<file path="config.mk">
export PLATFORM = asap7
export DESIGN_NAME = tis_port_source
export DESIGN_NICKNAME = d
export VERILOG_FILES = /design/src/rtl/tis_port_pkg.sv /design/src/rtl/tis_fifo.sv /design/src/rtl/tis_port_source.sv
export SDC_FILE = /design/constraint.sdc
export NUM_CORES = 1
export LEC_CHECK = 0
export ABC_AREA = 1
export BUFFER_PORTS_ARGS = -buffer_cell BUFx2_ASAP7_75t_R
export CORE_MARGIN = 1.2
export CORE_UTILIZATION = 40
export CORNER = TC
export CTS_CLUSTER_DIAMETER = 20
export DETAILED_ROUTE_END_ITERATION = 8
export PLACE_DENSITY_LB_ADDON = 0.25
export SLEW_MARGIN = 20
export SYNTH_ARGS = -nofsm -noshare
export SYNTH_HDL_FRONTEND = slang
export SYNTH_HIERARCHICAL = 1
export SYNTH_MINIMUM_KEEP_SIZE = 0
export SYNTH_SLANG_ARGS = --single-unit
</file>
<file path="constraint.sdc">
# times in ps, capacitances in fF
create_clock -name clk -period 440 [get_ports clk]
set_clock_uncertainty 10 [all_clocks]
set_input_delay 88 -clock clk [delete_from_list [all_inputs] [get_ports clk]]
set_output_delay 88 -clock clk [all_outputs]
set_load 3 [all_outputs]
</file>
<file path="src/rtl/tis_port_pkg.sv">
// Shared definitions for the tis100 15-bit node port: field positions,
// the signed word range and the port handshake state encoding.
package tis_port_pkg;

    // Field positions inside a port word
    localparam int DATA_LSB  = 0;
    localparam int VALID_BIT = 11;
    localparam int ACK_BIT   = 12;

    // Legal value range of a tis100 word
    localparam int TIS_MAX = 999;
    localparam int TIS_MIN = -999;

    // Sender-side four-phase handshake states
    typedef enum logic [1:0] {
        IDLE    = 2'd0,
        REQ     = 2'd1,
        RELEASE = 2'd2
    } port_state_t;

endpackage

</file>
<file path="src/rtl/tis_fifo.sv">
// Synchronous show-ahead FIFO. Pointers carry one extra wrap bit so that
// full and empty are told apart without a separate counter.
module tis_fifo #(
    parameter int DEPTH  = 8,
    parameter int DATA_W = 11
) (
    input  logic                      clk,
    input  logic                      rst_n,
    input  logic                      push,
    input  logic [DATA_W-1:0]         push_data,
    input  logic                      pop,
    output logic [DATA_W-1:0]         head,
    output logic                      empty,
    output logic                      full,
    output logic [$clog2(DEPTH):0]    level
);

    localparam int AW = $clog2(DEPTH);

    logic [AW:0]       wr_ptr;
    logic [AW:0]       rd_ptr;
    logic [DATA_W-1:0] mem [DEPTH];
    logic              do_push;
    logic              do_pop;

    // A pop in the same cycle frees a slot, so a push into a full FIFO is accepted then
    assign do_pop  = pop && !empty;
    assign do_push = push && (!full || do_pop);

    // Pointer update
    // NOTE: sequential state uses non-blocking assignments so every flop samples pre-edge values.
    always_ff @(posedge clk) begin
        if (!rst_n) begin
            wr_ptr <= '0;
            rd_ptr <= '0;
        end else begin
            if (do_push) wr_ptr <= wr_ptr + 1'b1;
            if (do_pop)  rd_ptr <= rd_ptr + 1'b1;
        end
    end

    // Storage write
    // NOTE: the array is not reset; the pointers alone decide which entries are meaningful.
    always_ff @(posedge clk) begin
        if (do_push) mem[wr_ptr[AW-1:0]] <= push_data;
    end

    assign head  = mem[rd_ptr[AW-1:0]];
    assign empty = (wr_ptr == rd_ptr);
    assign full  = (wr_ptr[AW] != rd_ptr[AW]) && (wr_ptr[AW-1:0] == rd_ptr[AW-1:0]);
    assign level = wr_ptr - rd_ptr;

endmodule

</file>
<file path="src/rtl/tis_port_source.sv">
// Host-side transmitter for the tis100 node port: saturates and queues
// words, then hands them one at a time to a node over a four-phase
// valid/ack handshake, counting completed transfers.
module tis_port_source
    import tis_port_pkg::*;
#(
    parameter int DEPTH  = 8,
    parameter int DATA_W = 11,
    parameter int PORT_W = 15,
    parameter int CNT_W  = 16
) (
    input  logic                      clk,
    input  logic                      rst_n,
    input  logic                      wrEn,
    input  logic signed [DATA_W-1:0]  wrData,
    output logic                      full,
    output logic [$clog2(DEPTH):0]    level,
    output logic [PORT_W-1:0]         portOut,
    input  logic [PORT_W-1:0]         portIn,
    output logic                      busy,
    output logic [CNT_W-1:0]          sentCnt
);

    localparam logic signed [DATA_W-1:0] SAT_HI = DATA_W'(TIS_MAX);
    localparam logic signed [DATA_W-1:0] SAT_LO = DATA_W'(TIS_MIN);

    port_state_t              state;
    port_state_t              state_nx;
    logic signed [DATA_W-1:0] sat_data;
    logic [DATA_W-1:0]        head;
    logic [DATA_W-1:0]        data_q;
    logic                     fifo_empty;
    logic                     pop;
    logic                     ack;
    logic                     unused_port_bits;

    // Only the ack bit of the node's return port carries meaning here
    assign ack              = portIn[ACK_BIT];
    assign unused_port_bits = ^{portIn[PORT_W-1:ACK_BIT+1], portIn[ACK_BIT-1:0]};

    // Clamp incoming words to the legal tis100 range before they are queued
    // NOTE: every combinational output gets a value on every path, so no latch is inferred.
    always_comb begin
        sat_data = wrData;
        if (wrData > SAT_HI)      sat_data = SAT_HI;
        else if (wrData < SAT_LO) sat_data = SAT_LO;
    end

    tis_fifo #(
        .DEPTH  (DEPTH),
        .DATA_W (DATA_W)
    ) u_fifo (
        .clk       (clk),
        .rst_n     (rst_n),
        .push      (wrEn),
        .push_data (sat_data),
        .pop       (pop),
        .head      (head),
        .empty     (fifo_empty),
        .full      (full),
        .level     (level)
    );

    // Handshake state register; reset aborts any word in flight
    always_ff @(posedge clk) begin
        if (!rst_n) state <= IDLE;
        else        state <= state_nx;
    end

    // Handshake next-state: offer, wait for ack, wait for ack release
    always_comb begin
        state_nx = state;
        case (state)
            IDLE:    if (!fifo_empty) state_nx = REQ;
            REQ:     if (ack)         state_nx = RELEASE;
            RELEASE: if (!ack)        state_nx = IDLE;
            default:                  state_nx = IDLE;
        endcase
    end

    // Handshake outputs: pop in IDLE, drive data and valid only while offering
    always_comb begin
        pop     = (state == IDLE) && !fifo_empty;
        busy    = (state != IDLE);
        portOut = '0;
        if (state == REQ) begin
            portOut[VALID_BIT]             = 1'b1;
            portOut[DATA_LSB +: DATA_W]    = data_q;
        end
    end

    // Capture the popped head so it stays stable for the whole offer
    always_ff @(posedge clk) begin
        if (!rst_n)   data_q <= '0;
        else if (pop) data_q <= head;
    end

    // Count transfers at the moment the node acknowledges the offered word
    always_ff @(posedge clk) begin
        if (!rst_n)                     sentCnt <= '0;
        else if ((state == REQ) && ack) sentCnt <= sentCnt + 1'b1;
    end

endmodule
</file>
<file path="asap7_excerpts/config.mk">
# Some lines of asap7/config.mk
# A value set with ?= is a default, which the design's own settings replace.
export DONT_USE_CELLS          = *x1p*_ASAP7* *xp*_ASAP7*
export DONT_USE_CELLS          += SDF* ICG*
export IO_PLACER_H             ?= M4
export IO_PLACER_V             ?= M5
export MIN_ROUTING_LAYER       ?= M2
export MIN_CLK_ROUTING_LAYER   ?= M4
export MAX_ROUTING_LAYER       ?= M7
</file>
<file path="asap7_excerpts/tech.lef">
# Some lines of asap7/lef/asap7_tech_1x_201209.lef
LAYER M1
  TYPE ROUTING ;
  DIRECTION VERTICAL ;
  PITCH 0.036 ;
  WIDTH 0.018 ;
END M1
LAYER M2
  TYPE ROUTING ;
  DIRECTION HORIZONTAL ;
  WIDTH 0.018 ;
  PITCH 0.045 0.036 ;
END M2
LAYER M3
  TYPE ROUTING ;
  DIRECTION VERTICAL ;
  PITCH 0.036 ;
  WIDTH 0.018 ;
END M3
LAYER M4
  TYPE ROUTING ;
  DIRECTION HORIZONTAL ;
  PITCH 0.048 ;
  WIDTH 0.024 ;
END M4
LAYER M5
  TYPE ROUTING ;
  DIRECTION VERTICAL ;
  PITCH 0.048 ;
  WIDTH 0.024 ;
END M5
LAYER M6
  TYPE ROUTING ;
  DIRECTION HORIZONTAL ;
  PITCH 0.064 ;
  WIDTH 0.032 ;
END M6
LAYER M7
  TYPE ROUTING ;
  DIRECTION VERTICAL ;
  PITCH 0.064 ;
  WIDTH 0.032 ;
  TYPE ROUTING ;
  DIRECTION VERTICAL ;
END M7
# Some lines of asap7/lef/asap7sc7p5t_28_R_1x_220121a.lef
SITE asap7sc7p5t
  CLASS CORE ;
  SIZE 0.054 BY 0.270 ;
END asap7sc7p5t
</file>
<file path="asap7_excerpts/setRC.tcl">
# Some lines of asap7/setRC.tcl
# kohm/um and fF/um, for estimates until the routed wires are extracted.
set_layer_rc -layer M2 -resistance 4.62311E-02 -capacitance 1.84542E-01
set_layer_rc -layer M3 -resistance 3.63251E-02 -capacitance 1.53955E-01
set_layer_rc -layer M4 -resistance 2.03083E-02 -capacitance 1.89434E-01
set_layer_rc -layer M5 -resistance 1.93005E-02 -capacitance 1.71593E-01
set_layer_rc -layer M6 -resistance 1.18619E-02 -capacitance 1.76146E-01
set_layer_rc -layer M7 -resistance 1.25311E-02 -capacitance 1.47030E-01
set_wire_rc -signal -resistance 3.23151E-02 -capacitance 1.73323E-01
set_wire_rc -clock -resistance 5.13971E-02 -capacitance 1.44549E-01
</file>
<file path="asap7_excerpts/cells.lib">
/* An excerpt, not the whole library; the values are those that the flow read. It holds, for a
   selection of cell families, the type with the most total area after synthesis (run 1). It also
   covers part of the worst setup path after synthesis (run 1). Some of that path's arcs have their
   delay table, with only the index points near the path's slews and loads. Where several tables fit
   an arc's edges, the slowest sets its delay; tables that set no delay on this path are left out.
   Further tables are examples, with their first few index points only. All files have the units and
   conditions of the first. Everything else is left out. */
/* asap7/lib/NLDM/asap7sc7p5t_INVBUF_RVT_TT_nldm_220122.lib.gz */
library (asap7sc7p5t_INVBUF_RVT_TT_nldm_211120) {
  delay_model : table_lookup;
  capacitive_load_unit (1,ff);
  leakage_power_unit : "1pW";
  time_unit : "1ps";
  voltage_unit : "1V";
  input_threshold_pct_fall : 50;
  input_threshold_pct_rise : 50;
  nom_temperature : 25;
  nom_voltage : 0.7;
  output_threshold_pct_fall : 50;
  output_threshold_pct_rise : 50;
  slew_lower_threshold_pct_fall : 10;
  slew_lower_threshold_pct_rise : 10;
  slew_upper_threshold_pct_fall : 90;
  slew_upper_threshold_pct_rise : 90;
  operating_conditions (PVT_0P7V_25C) {
    process : 1;
    temperature : 25;
    voltage : 0.7;
  }
  lu_table_template (delay_template_7x7_x1) {
    variable_1 : input_net_transition;
    variable_2 : total_output_net_capacitance;
  }
  cell (BUFx4f_ASAP7_75t_R) {
    area : 0.11664;
    pin (Y) {
      direction : output;
      function : "A";
      timing () {
        related_pin : "A";
        timing_sense : positive_unate;
        timing_type : combinational;
        cell_fall (delay_template_7x7_x1) {
          index_1 ("10, 20, 40");
          index_2 ("5.76, 11.52, 23.04");
          values ( \
            "22.2991, 27.5197, 37.2111", \
            "25.9408, 31.1485, 40.7929", \
            "32.2832, 37.5894, 47.3104" \
          );
        }
      }
    }
    pin (A) {
      direction : input;
      capacitance : 1.00419;
    }
  }
  cell (INVx1_ASAP7_75t_R) {
    area : 0.04374;
    pin (Y) {
      direction : output;
      function : "!A";
      timing () {
        related_pin : "A";
        timing_sense : negative_unate;
        timing_type : combinational;
        cell_fall (delay_template_7x7_x1) {
          index_1 ("20, 40");
          index_2 ("0.72, 1.44");
          values ( \
            "10.1061, 13.3743", \
            "13.269, 17.8226" \
          );
        }
      }
    }
    pin (A) {
      direction : input;
      capacitance : 0.619928;
    }
  }
}
/* asap7/lib/NLDM/asap7sc7p5t_OA_RVT_TT_nldm_211120.lib.gz */
library (asap7sc7p5t_OA_RVT_TT_nldm_211120) {
  lu_table_template (delay_template_7x7_x1) {
    variable_1 : input_net_transition;
    variable_2 : total_output_net_capacitance;
  }
  cell (OAI21x1_ASAP7_75t_R) {
    area : 0.11664;
    leakage_power () {
      value : 140.085;
    }
    pin (Y) {
      direction : output;
      function : "(!A1 * !A2) + (!B)";
      timing () {
        related_pin : "A2";
        timing_sense : negative_unate;
        timing_type : combinational;
        cell_fall (delay_template_7x7_x1) {
          index_1 ("20, 40, 80");
          index_2 ("2.88, 5.76");
          values ( \
            "17.8524, 26.0543", \
            "21.9755, 30.9006", \
            "28.0838, 38.6772" \
          );
        }
      }
    }
    pin (A1) {
      direction : input;
      capacitance : 1.1124;
    }
    pin (A2) {
      direction : input;
      capacitance : 0.952497;
    }
    pin (B) {
      direction : input;
      capacitance : 1.25069;
    }
  }
}
/* asap7/lib/NLDM/asap7sc7p5t_SEQ_RVT_TT_nldm_220123.lib */
library (asap7sc7p5t_SEQ_RVT_TT_nldm_220123) {
  power_lut_template (passive_power_template_7x1) {
    variable_1 : input_transition_time;
  }
  cell (DFFHQNx1_ASAP7_75t_R) {
    area : 0.2916;
    leakage_power () {
      value : 229.737;
    }
    pin (QN) {
      direction : output;
      function : "IQN";
    }
    pin (CLK) {
      direction : input;
      capacitance : 0.474736;
      internal_power () {
        when : "(!D * !QN)";
        fall_power (passive_power_template_7x1) {
          index_1 ("5, 10, 20");
          values ( \
            "0.573837, 0.570405, 0.564506" \
          );
        }
      }
    }
    pin (D) {
      direction : input;
      capacitance : 0.558822;
    }
    ff (IQN,IQNN) {
      clocked_on : "CLK";
      next_state : "!D";
    }
  }
}
/* asap7/lib/NLDM/asap7sc7p5t_SIMPLE_RVT_TT_nldm_211120.lib.gz */
library (asap7sc7p5t_SIMPLE_RVT_TT_nldm_211120) {
  lu_table_template (delay_template_7x7_x1) {
    variable_1 : input_net_transition;
    variable_2 : total_output_net_capacitance;
  }
  cell (NAND3x1_ASAP7_75t_R) {
    area : 0.16038;
    leakage_power () {
      value : 116.986;
    }
    pin (Y) {
      direction : output;
      function : "(!A) + (!B) + (!C)";
    }
    pin (A) {
      direction : input;
      capacitance : 1.29358;
    }
    pin (B) {
      direction : input;
      capacitance : 1.26033;
    }
    pin (C) {
      direction : input;
      capacitance : 1.208;
    }
  }
  cell (NOR2x1_ASAP7_75t_R) {
    area : 0.08748;
    pin (Y) {
      direction : output;
      function : "(!A * !B)";
      timing () {
        related_pin : "A";
        timing_sense : negative_unate;
        timing_type : combinational;
        cell_rise (delay_template_7x7_x1) {
          index_1 ("20, 40");
          index_2 ("0.72, 1.44, 2.88, 5.76");
          values ( \
            "13.4771, 16.6966, 22.4117, 33.688", \
            "16.7342, 20.6124, 27.3509, 39.1046" \
          );
        }
      }
    }
    pin (A) {
      direction : input;
      capacitance : 1.00136;
    }
    pin (B) {
      direction : input;
      capacitance : 1.01718;
    }
  }
  cell (XNOR2x2_ASAP7_75t_R) {
    area : 0.16038;
    pin (Y) {
      direction : output;
      function : "(A * B) + (!A * !B)";
      timing () {
        related_pin : "A";
        timing_sense : negative_unate;
        timing_type : combinational;
        when : "!B";
        cell_fall (delay_template_7x7_x1) {
          index_1 ("20, 40, 80");
          index_2 ("1.44, 2.88, 5.76");
          values ( \
            "38.5392, 42.1549, 48.0828", \
            "43.2003, 46.8208, 52.7563", \
            "49.7252, 53.332, 59.2533" \
          );
        }
      }
    }
    pin (A) {
      direction : input;
      capacitance : 0.972655;
    }
    pin (B) {
      direction : input;
      capacitance : 0.940348;
    }
  }
}
</file>
; After elaboration in Yosys (flattened, before gate mapping)
; Memories as Yosys holds them, arrays and structs flattened. A register that Yosys moved wholly into a read port is not among the register bits.
; Index checks and enable logic that the tools add are counted.
[op_classes]
n_addsub = 4
order_cmp = 2
eq_ne = 8
muxes = 9
n_reduce_logical = 12
[op_table]
columns = op, count
row1 = 2-to-1 mux 11 bit, 2
row2 = "adder 16 x 1 -> 16 bit, second input constant", 1
row3 = 2-to-1 mux 12 bit, 1
row4 = "> comparator 11 bit, second input constant", 1
row5 = "< comparator 11 bit, second input constant", 1
row6 = "adder 4 x 1 -> 4 bit, second input constant", 2
row7 = 2-to-1 mux 2 bit, 3
row8 = "inequality test 2 bit, second input constant", 3
row9 = case mux 2 bit (3 select lines), 1
row10 = logical AND 1 bit, 5
row11 = == test 4 bit, 1
row12 = subtractor 4 bit, 1
row13 = == test 3 bit, 1
row14 = zero test 1 bit, 3
row15 = AND reduction 3 bit, 1
row16 = "== test 2 x 1 -> 1 bit, second input constant", 1
row17 = "== test 2 bit, second input constant", 1
row18 = zero test 2 bit, 1
row19 = 2-to-1 mux 1 bit, 2
row20 = nonzero test 2 bit, 1
row21 = logical OR 1 bit, 1
row22 = inequality test 1 bit, 1
[word_totals]
ff_bits = 26
ramBits = 88
in_bits = 29
word_cells = 40
n_memories = 1
[mem_list]
columns = memory, words, word_bits, read_ports, rd_ports_with_merged_regs, write_ports, line_no
row1 = u_fifo.mem, 8, 11, 1, 1, 1, tis_fifo.sv:22  ; logic [DATA_W-1:0] mem [DEPTH];

; Logic depth before layout (Yosys ltp)
; Gate-level depths: netlist (run 1).
[logic_depth]
ltp_word = 8
depth_mapped = 13

; Modules after synthesis
; The synthesis (run 1) kept the hierarchy.
[by_module_without_submodules]
columns = module, n_inst, cells_per_inst, area_each_um2, seq_area_each_um2
row1 = tis_fifo, 1, 702, 86.284, 28.868
row2 = tis_port_source, 1, 210, 24.115, 8.456

; Worst setup path before layout (run 1)
; OpenSTA, ideal clock, no wires.
[synth_timing]
path_kind = reg2reg
start = register u_fifo.wr_ptr[1]
end = memory u_fifo.mem[4][0]
t_arrival_ps = 382.4
required_time_ps = 423.4
slack_ps = 41.0
path_stages_with_launch = 14
path_buffers = 4
synth_period_minus_slack_ps = 399.0
cell_sequence = DFFHQNx1 > BUFx3 > XNOR2x2 > NAND2x2 > NOR2x1 > NOR2x1 > BUFx2 > INVx1 > AOI21x1 > OAI21x1 > BUFx4f > BUFx6f > OAI21x1 > NAND2x1
[synth_via]
elab_chain_cells = 8
[synth_lines]
columns = element, line_no
row1 = "start, declared", tis_fifo.sv:20  ; logic [AW:0] wr_ptr;
row2 = "start signal, assigned", tis_fifo.sv:37  ; if (do_push) wr_ptr <= wr_ptr + 1'b1;
row3 = == test 4 bit, tis_fifo.sv:49  ; assign empty = (wr_ptr == rd_ptr);
row4 = named net fifo_empty, tis_port_source.sv:32  ; logic fifo_empty;
row5 = zero test 1 bit, tis_port_source.sv:83  ; pop = (state == IDLE) && !fifo_empty;
row6 = logical AND 1 bit, tis_port_source.sv:83
row7 = named net pop, tis_port_source.sv:33  ; logic pop;
row8 = logical AND 1 bit, tis_fifo.sv:27  ; assign do_pop = pop && !empty;
row9 = logical OR 1 bit, tis_fifo.sv:28  ; assign do_push = push && (!full || do_pop);
row10 = logical AND 1 bit, tis_fifo.sv:28
row11 = 2-to-1 mux 1 bit, tis_fifo.sv:45  ; if (do_push) mem[wr_ptr[AW-1:0]] <= push_data;
row12 = 2-to-1 mux 1 bit (implied by the code), tis_fifo.sv:45
row13 = "end, declared", tis_fifo.sv:22
; The timed path passes the listed nets, and every way through them passes these cells.

; Worst setup path after layout (run 1)
[layout_timing]
start = register u_fifo.wr_ptr[0]
end = output port level[3]
[layout_via]
elab_chain_cells = 1
[layout_lines]
columns = element, line_no
row1 = subtractor 4 bit, tis_fifo.sv:51  ; assign level = wr_ptr - rd_ptr;
row2 = "end, declared", tis_port_source.sv:17  ; output logic [$clog2(DEPTH):0] level,
; No other way between the ends.

; Cells and area after synthesis (run 1), for the excerpt's cell types
[synth_cell_usage]
columns = cell_type, count, area_um2
row1 = DFFHQNx1, 128, 37.325
row2 = NAND3x1, 79, 12.670
row3 = OAI21x1, 101, 11.781
row4 = INVx1, 139, 6.080
row5 = NOR2x1, 38, 3.324
row6 = XNOR2x2, 4, 0.642
row7 = BUFx4f, 1, 0.117
row8 = other types (23), 422, 38.462
row9 = all cells, 912, 110.400

; Slew, load and delay along the worst setup path after synthesis (run 1)
; OpenSTA, ideal clock, no wires.
[synth_launch]
path_kind = reg2reg
launch_clk_at_ps = 0.0
[synth_arcs]
columns = cell_type, arc, edge_in_out, in_slew_ps, output_load_fF, cell_delay_ps
row1 = DFFHQNx1, CLK->QN, rise->rise, 0.0, 2.45, 55.6
row2 = BUFx3, A->Y, rise->rise, 33.5, 6.51, 31.6
row3 = XNOR2x2, A->Y, rise->fall, 23.6, 2.04, 40.9
row4 = NAND2x2, B->Y, fall->rise, 14.4, 4.13, 17.5
row5 = NOR2x1, A->Y, rise->fall, 25.5, 2.09, 20.3
row6 = NOR2x1, A->Y, fall->rise, 22.6, 2.13, 20.0
row7 = BUFx2, A->Y, rise->rise, 27.4, 6.52, 35.1
row8 = INVx1, A->Y, rise->fall, 32.4, 1.13, 14.4
row9 = AOI21x1, B->Y, fall->rise, 15.5, 5.50, 32.4
row10 = OAI21x1, A2->Y, rise->fall, 53.9, 4.21, 28.5
row11 = BUFx4f, A->Y, fall->fall, 36.7, 9.77, 34.9
row12 = BUFx6f, A->Y, fall->fall, 21.5, 9.52, 26.4
row13 = OAI21x1, A2->Y, fall->rise, 15.7, 0.99, 14.2
row14 = NAND2x1, A->Y, rise->fall, 24.2, 0.56, 10.6
[synth_capture]
t_arrival_ps = 382.4
required_time_ps = 423.4
slack_ps = 41.0

==> results of run 1 <==
layout by cell type (no fill, tap or decap), drive strengths merged:
master,instances
INV,150
AOI211,2
NAND2,129
OA211,13
DFFHQN,128
NOR3,1
OAI21,101
OR3,14
XNOR2,4
TIELO,3
OR2,1
AO21,114
XOR2,7
OA21,6
CKINVDC,3
NAND3,80
AND4,1
AND3,28
AND2,7
NOR2,42
BUF,98
FA,2
AOI21,13
per-stage QoR:
stage	utilization, %	hold slack (ps)	instance area (um^2)	power (uW)	instances
2_1_floorplan	-	39.4	110	844	914
3_3_place_gp	42.7	41.0	114	891	1031
3_5_place_dp	42.7	41.3	114	894	1031
4_1_cts	45.1	33.1	121	1290	1063
5_1_grt	45.3	31.9	121	1320	1067
6_report	45.3	33.5	121	1280	1067
registers in the layout, indices dropped and copies added (netlist names), named ones only:
register / count
u_fifo/mem: 88
state: 2
data_q: 11
u_fifo/wr_ptr: 4
sentCnt: 16
u_fifo/rd_ptr: 4
worst paths after layout:
path | from | to | slack (ps) | depth (start not counted)
max | u_fifo/wr_ptr[0] | level[3] | 13 | 7
max reg2reg | u_fifo/rd_ptr[1] | u_fifo/mem[5][6] | 34 | 9
min | rst_n | sentCnt[12] | 33 | 3
min reg2reg | u_fifo/mem[7][3] | u_fifo/mem[7][3] | 42 | 1
power groups by stage:
| stage | clock network, uW | registers [uW] | logic [uW] |
|---|---|---|---|
| after CTS | 405 | 491 | 392 |
| after floorplan | 0 | 499 | 345 |
| final | 403 | 491 | 389 |
| after global placement | 0 | 502 | 389 |
| after detailed placement | 0 | 503 | 391 |
| after global routing | 418 | 494 | 412 |
cells by family after synthesis:
family / synth area share [%]
AOI/OAI and AO/OA: 23.3
xor gates and xnor gates: 1.60
adders and majority gates: 0.370
buffers and inverters: 10.9
DFF: 33.8
other: 0.0396
and+or+nand+nor: 30.0
synthesized netlist by cell type (all sizes together):
library cell  count  area, um^2
INV             143        6.34
OR2               1      0.0875
XNOR2             4       0.642
AND4              1       0.102
AND2              7       0.612
NAND2           129        11.6
FA                2       0.408
OA211            13        1.52
XOR2              7        1.12
OR3              14        1.22
NAND3            80        13.0
TIELO             1      0.0437
AOI21            13        1.52
AO21            114        9.97
DFFHQN          128        37.3
AND3             28        2.45
AOI211            2       0.350
OAI21           101        11.8
OA21              6       0.612
NOR3              1       0.160
BUF              75        5.69
NOR2             42        3.91
timing repair:
action	CTS	global route
endpoints found under the setup margin	1	1
pin swaps	0	2
setup buffers	0	4
gates resized for setup	1	1
worst max-delay path, cell delays in order, from the launching register on:
cell and delay (ps):
DFFHQNx1 57, BUFx6f 25, INVx2 13, NOR2x1 16
FAx1 35, FAx1 33, XOR2x2 40, BUFx2 23
metal layers:
metal | vias to the layer above | share of wire [%] | global-route usage [%]
M7 | - | 0 | 0
M3 | 244 | 48 | 14.0
M6 | 0 | 0 | 0
M1 | 2953 | - | -
M4 | 43 | 4.3 | 1.66
M5 | 0 | 1.9 | 1.67
M2 | 3916 | 45 | 17.1
area by class of cell:
| class | count | area (um^2) |
|---|---|---|
| Multi-Input combinational cell | 565 | 61.0 |
| Inverter | 143 | 6.36 |
| Tie cell | 3 | 0.131 |
| Sequential cell | 128 | 37.3 |
| Timing Repair Buffer | 76 | 6.53 |
| Clock buffer | 22 | 4.77 |
| Fill cell | 1402 | 146 |
| Clock inverter | 10 | 1.62 |
| Tap cell | 120 | 3.50 |
==> flow_metrics.env, run 1 <==
export IMPL_startpoint_type="flip-flop"
export IMPL_avgRoutedWirePerCell_um=1.94
export IMPL_end_kind="primary output"
export IMPL_h_tree_depth=4
export IMPL_grt_first_pass_wirelength_mm=3.28
export IMPL_hold_buffers=0
export IMPL_ioPinCount=66
export IMPL_syn_inst=912
export IMPL_hold_viol=0
export IMPL_io_buffer_count=48
export IMPL_max_cap_viol_count=0
export IMPL_clkPwrFrac_pct=31.4
export IMPL_clock_latency_ps=85
export IMPL_drt_pass1_iterations=3
export IMPL_synth_seq_cells=128
export IMPL_fp_coreArea_um2=268
export IMPL_ctsLongestPathBuffers=2
export IMPL_fin_ws_ps=13.2
export IMPL_p_per_area_nw_per_um2=10600
export IMPL_overflow=0
export IMPL_antenna_cells=0
export IMPL_gp_congestion=0.523
export IMPL_ctsRootBufferMaster="BUFx4"
export IMPL_wl_m2_um=937
export IMPL_post_route_drc_count=0
export IMPL_m3WireLength_mm=1.00
export IMPL_slew_headroom_pct=42.4
export IMPL_comb_power_share_pct=30.3
export IMPL_dp_hpwl_mm=1.40
export IMPL_drive_above_1_share_pct=17.0
export IMPL_leakagePower_uw=0.101
export IMPL_cts_tree="built"
export IMPL_fin_crit_ps=427
export IMPL_postRouteAntennaNets=0
export IMPL_ir_drop_uv=6080
export IMPL_internal_power_uw=864
export IMPL_grt_max_degree=81
export IMPL_status="finished, final reports clean"
export IMPL_avgSynthCellArea_um2=0.121
export IMPL_via_count=7156
export IMPL_period_share_pct=97.0
export IMPL_m4_length_um=90
export IMPL_path_max_fanout=5
export IMPL_viasPerCell=6.71
export IMPL_swShare_pct=32.6
export IMPL_drv_slew=0
export IMPL_grt_pass1_vias=6589
export IMPL_p_switching_uw=418
export IMPL_rows=60
export IMPL_final_nets=965
export IMPL_die_area_um2=361
export IMPL_arrival_ps=329
export IMPL_die_h_um=19.0
export IMPL_p_seq_share_pct=38.3
export IMPL_rsz0062_at_grt="no"
export IMPL_finalSetupViolations=0
export IMPL_ys_types=30
export IMPL_grtUsageTotal_pct=7.06
export IMPL_crit_type="reg -> out"
export IMPL_fp_dieW_um=19.0
export IMPL_numClockSinks=128
export IMPL_numCtsBuffers=17
export IMPL_yosys_warnings=33
export IMPL_clk_pin_slew_ps=17
export IMPL_drtIter0Drc=136
export IMPL_tightest_slew_ps=184
export IMPL_critPathRequiredTime_ps=342
export IMPL_drt_wl_total_mm=2.07
export IMPL_syn_cell_area_um2=110
export IMPL_min_delay_path_class="in -> reg"
export IMPL_pre_cts_slack_ps=55.3
export IMPL_area_delta_synth_final_pct=9.81
export IMPL_ys_seq_area_share_pct=33.8
export IMPL_clock_fmax_ghz=2.34
export IMPL_initial_core_util_pct=41.2
export IMPL_fin_tns_setup_ps=0
Note: power is estimated with default switching activity, not from simulation.
==> inputs of run 2 (changes only) <==
--- a/constraint.sdc
+++ b/constraint.sdc
@@ -5,2 +5,2 @@
 set_output_delay 88 -clock clk [all_outputs]
-set_load 3 [all_outputs]
+set_load 5 [all_outputs]
==> flow_metrics.env, run 2 (synthesis results as in run 1) <==
export IMPL_fp_coreArea_um2=268
export IMPL_arrival_ps=326
export IMPL_fp_dieW_um=19.0
export IMPL_avgRoutedWirePerCell_um=1.95
export IMPL_layout_commonest_cell="INVx1"
export IMPL_numCtsBuffers=17
export IMPL_ir_drop_uv=5180
export IMPL_final_nets=963
export IMPL_grtUsageTotal_pct=7.07
export IMPL_ff2ff_path_depth=10
export IMPL_mostFrequentLayoutCells="138 x INVx1, 128 x DFFHQNx1, 124 x NAND2x1, 114 x AO21x1, 101 x OAI21x1"
export IMPL_fill_cells=1371
export IMPL_crit_reg2reg_launch="u_fifo/rd_ptr[1]"
export IMPL_drt_wl_total_mm=2.07
export IMPL_numClockSinks=128
export IMPL_clock_latency_ps=85
export IMPL_drive_above_1_share_pct=16.8
export IMPL_cp_endpoint="level[3]"
export IMPL_post_route_drc_count=0
export IMPL_grt_pass1_vias=6547
export IMPL_crit_type="reg -> out"
export IMPL_hold_buffers=0
export IMPL_drv_slew=0
export IMPL_io_buffer_count=48
export IMPL_fin_crit_ps=424
export IMPL_slew_headroom_pct=44.8
export IMPL_min_delay_path_class="reg -> reg"
export IMPL_largest_register_ffs=88
export IMPL_ctsRootBufferMaster="BUFx4"
export IMPL_dp_hpwl_mm=1.41
export IMPL_stdcell_area_um2=121
export IMPL_startpoint_type="flip-flop"
export IMPL_cts_tree="built"
export IMPL_postRouteAntennaNets=0
export IMPL_area_delta_synth_final_pct=9.30
export IMPL_placed_cell_area_um2=114
export IMPL_die_area_um2=361
export IMPL_clk_pin_slew_ps=15
export IMPL_end_kind="primary output"
export IMPL_antenna_cells=0
export IMPL_max_cap_viol_count=0
export IMPL_h_tree_depth=4
export IMPL_tightest_slew_ps=177
export IMPL_reg2reg_setup_slack_ps=45
export IMPL_grt_first_pass_wirelength_mm=3.32
export IMPL_die_h_um=19.0
export IMPL_rsz0062_at_grt="no"
export IMPL_period_share_pct=96.5
export IMPL_grt_max_degree=81
export IMPL_gp_congestion=0.531
export IMPL_path_max_fanout=4
export IMPL_leakagePower_uw=0.101
export IMPL_ctsLongestPathBuffers=2
export IMPL_drtIter0Drc=87
export IMPL_fin_tns_setup_ps=0
export IMPL_rows=60
export IMPL_ioPinCount=66
export IMPL_clock_fmax_ghz=2.36
export IMPL_finalSetupViolations=0
export IMPL_overflow=0
export IMPL_status="finished, final reports clean"
export IMPL_viasPerCell=6.66
export IMPL_r2r_end="u_fifo/mem[2][5]"
export IMPL_p_per_area_nw_per_um2=10800
export IMPL_via_count=7091
export IMPL_hold_viol=0
export IMPL_cp_startpoint="u_fifo/wr_ptr[0]"
export IMPL_critPathRequiredTime_ps=342
export IMPL_drt_pass1_iterations=5
export IMPL_initial_core_util_pct=41.2
run 2: stage by stage:
stage               setup slack, ps  std cells  utilization, %  power (uW)  hold WS (ps)
floorplan                      41.0        914               -         853          39.4
global placement               58.2       1031            42.7         899          40.8
detailed placement             59.9       1031            42.7         902          41.3
CTS                            5.64       1063            45.0        1310          41.5
global route                 0.0718       1065            45.1        1350          39.0
finish                         15.6       1065            45.1        1310          41.6
run 2: metal layers:
layer | GRT usage [%] | wire length [um]
M7 | 0 | 0
M6 | 0 | 0
M5 | 1.51 | 40
M4 | 1.73 | 94
M3 | 13.8 | 1010
M2 | 17.4 | 933
run 2: layout make-up:
type	instances	area, um^2	area share [%]
Multi-Input combinational cell	565	61.0	50.6
Sequential cell	128	37.3	30.9
Inverter	143	6.36	5.27
Timing Repair Buffer	74	6.33	5.24
Clock buffer	25	5.35	4.43
Tap cell	120	3.50	2.90
Clock inverter	7	0.671	0.556
Tie cell	3	0.131	0.109
run 2: critical path: stages (launching register included):
cell	delay (ps)
DFFHQNx1	58
BUFx6f	25
INVx2	12
NOR2x1	16
FAx1	36
FAx1	33
XOR2x2	39
BUFx3	23
run 2: worst min path at each step:
| stage | depth (start not counted) | endpoint | start |
|---|---|---|---|
| 4_1_cts | 3 | state[1] | portIn[12] |
| 3_5_place_dp | 1 | u_fifo/mem[7][0] | u_fifo/mem[7][0] |
| 6_report | 1 | u_fifo/mem[7][4] | u_fifo/mem[7][4] |
| 5_1_grt | 3 | state[1] | portIn[12] |
| 3_3_place_gp | 1 | u_fifo/mem[7][3] | u_fifo/mem[7][3] |
| 2_1_floorplan | 1 | u_fifo/mem[7][0] | u_fifo/mem[7][0] |
run 2: what timing repair did:
action / CTS / global route
pin swaps: 0 / 3
setup buffers: 0 / 2
endpoints found under the setup margin: 2 / 2
gates resized for setup: 1 / 3
run 2: power breakdown:
part / switching [uW] / total, uW / internal, uW
Sequential: 32.8 / 491 / 458
Combinational: 232 / 399 / 166
Clock: 154 / 417 / 263
==> inputs of run 3 (changes only) <==
Settings changed: SYNTH_HIERARCHICAL 1 to unset, SYNTH_MINIMUM_KEEP_SIZE 0 to unset.
==> flow_metrics.env, run 3 <==
export IMPL_status="finished, final reports clean"
export IMPL_mostFrequentLayoutCells="152 x OAI21x1, 130 x INVx1, 125 x AO21x1, 125 x DFFHQNx1, 50 x BUFx2"
export IMPL_fin_ws_ps=17.7
export IMPL_h_tree_depth=4
export IMPL_drt_pass1_iterations=3
export IMPL_synth_largest_area_cell="DFFHQNx1"
export IMPL_yosysMostFrequentCell="OAI21x1"
export IMPL_finalSetupViolations=0
export IMPL_synth_top_area_share_pct=36.2
export IMPL_grt_first_pass_wirelength_mm=3.08
export IMPL_die_h_um=18.3
export IMPL_final_nets=881
export IMPL_synth_seq_cells=125
export IMPL_cts_tree="built"
export IMPL_antenna_cells=0
export IMPL_fp_dieW_um=18.3
export IMPL_rsz0062_at_grt="no"
export IMPL_dp_hpwl_mm=1.38
export IMPL_viasPerCell=6.67
export IMPL_end_kind="primary output"
export IMPL_fin_crit_ps=422
export IMPL_grt_max_degree=48
export IMPL_p_per_area_nw_per_um2=12400
export IMPL_initial_core_util_pct=40.8
export IMPL_die_area_um2=334
export IMPL_syn_inst=826
export IMPL_avgSynthCellArea_um2=0.122
export IMPL_leakagePower_uw=0.0956
export IMPL_postRouteAntennaNets=0
export IMPL_wl_m2_um=837
export IMPL_stdcell_area_um2=109
export IMPL_io_buffer_count=48
export IMPL_drive_above_1_share_pct=17.5
export IMPL_synth_area_leaders="DFFHQNx1 36%, OAI21x1 18%, AO21x1 11%"
export IMPL_area_delta_synth_final_pct=8.72
export IMPL_syn_cell_area_um2=101
export IMPL_tightest_slew_ps=151
export IMPL_gp_congestion=0.527
export IMPL_arrival_ps=324
export IMPL_ys_seq_area_share_pct=36.2
export IMPL_synth_top_flop_cell="DFFHQNx1"
export IMPL_grt_pass1_vias=6029
export IMPL_fp_coreArea_um2=247
export IMPL_async_reset_ff_share_pct=0
export IMPL_ys_types=27
export IMPL_period_share_pct=96.0
export IMPL_via_count=6519
export IMPL_numCtsBuffers=17
export IMPL_crit_type="reg -> out"
export IMPL_ioPinCount=66
export IMPL_fill_cells=1290
export IMPL_rows=58
export IMPL_reg2reg_setup_slack_ps=63
export IMPL_m4_length_um=104
export IMPL_numClockSinks=125
export IMPL_largest_register_ffs=88
export IMPL_clock_fmax_ghz=2.37
export IMPL_min_delay_path_class="in -> reg"
export IMPL_drt_wl_total_mm=1.92
export IMPL_ctsRootBufferMaster="BUFx4"
export IMPL_clk_pin_slew_ps=14
export IMPL_drtIter0Drc=118
export IMPL_final_util_pct=44.3
export IMPL_clock_latency_ps=84
export IMPL_top_layer_used="M5"
export IMPL_layout_commonest_cell="OAI21x1"
export IMPL_fin_tns_setup_ps=0
export IMPL_m3WireLength_um=940
export IMPL_ys_top_cells_by_count="152 x OAI21x1, 132 x INVx1, 125 x AO21x1, 125 x DFFHQNx1, 46 x BUFx2"
export IMPL_grtUsageTotal_pct=7.14
export IMPL_path_max_fanout=15
export IMPL_hold_viol=0
export IMPL_slew_headroom_pct=52.9
export IMPL_pre_cts_slack_ps=78.9
export IMPL_overflow=0
export IMPL_post_route_drc_count=0
export IMPL_ir_drop_uv=4650
export IMPL_avgRoutedWirePerCell_um=1.96
export IMPL_critPathRequiredTime_ps=342
export IMPL_ctsLongestPathBuffers=2
export IMPL_max_cap_viol_count=0
export IMPL_drv_slew=0
export IMPL_startpoint_type="flip-flop"
export IMPL_yosys_warnings=1
export IMPL_placed_cell_area_um2=104
==> run 3: changes by cell type after synthesis, moves of 11 or more <==
cell     change
OAI21x1     +51
NAND2x1     -82
BUFx2       -20
OA211x2     -13
AND3x1      +12
AO21x1      +11
NAND3x1     -53
OA21x2      +14
OR3x1       -11
==> run 3: final timing paths <==
path                                       start                end  depth (start not counted)
worst min-delay path                  wrData[10]  u_fifo.mem[1][10]                          3
worst min register to register       sentCnt[13]        sentCnt[13]                          1
worst max-delay path            u_fifo.rd_ptr[1]           level[3]                          6
worst max register to register  u_fifo.wr_ptr[2]  u_fifo.mem[6][10]                          8
==> run 3: per-layer routing <==
metal,track usage (%),up-vias
M1,-,2712
M2,16.9,3563
M3,14.2,210
M4,1.84,34
M5,1.62,0
M6,0,0
M7,0,-
==> run 3: final cells by class <==
type / count / area, um^2 / area share (%)
flip-flops and latches: 125 / 36.5 / 33.3
multi-input cells: 501 / 52.6 / 48.1
tie cells: 3 / 0.131 / 0.120
inverters: 135 / 5.99 / 5.48
clock buffers: 28 / 5.23 / 4.78
well taps: 116 / 3.38 / 3.09
clock inverters: 2 / 0.146 / 0.133
repair buffers: 67 / 5.45 / 4.98
==> run 3: stage by stage <==
step                hold slack (ps)  cells  power [uW]
detailed placement             47.7    946         996
CTS                            21.4    977        1370
floorplan                      45.7    828         930
global placement               47.9    946         994
finish                         24.1    977        1360
global route                   21.0    977        1410
==> run 3: repair_timing <==
action                                  CTS  global route
setup buffers                             1             0
hold endpoints to repair                  0             0
resized for setup                         0             4
endpoints found under the setup margin    2             2
pin swaps                                 2             2
hold buffers                              0             0
==> run 3: critical path, cell delays in order (launching register included) <==
cell	delay, ps
DFFHQNx1	61
BUFx6f	32
INVx1	21
FAx1	26
FAx1	30
XNOR2x2	42
BUFx2	27
==> run 3: where the power goes <==
| group | total [uW] | internal [uW] | leakage (uW) | switching [uW] |
|---|---|---|---|---|
| logic | 487 | 200 | 0.0599 | 286 |
| registers | 497 | 457 | 0.0279 | 39.6 |
| clock network | 376 | 241 | 0.00781 | 134 |
| total | 1360 | 899 | 0.0956 | 460 |
==> run 3: logic make-up after synthesis <==
group | after synthesis | share of synthesized area [%]
AOI/OAI and AO/OA | 313 | 32.4
xor gates and xnor gates | 9 | 1.46
adders and majority gates | 2 | 0.406
buffers and inverters | 199 | 11.4
DFF | 125 | 36.2
other | 1 | 0.0435
and+or+nand+nor | 177 | 18.1
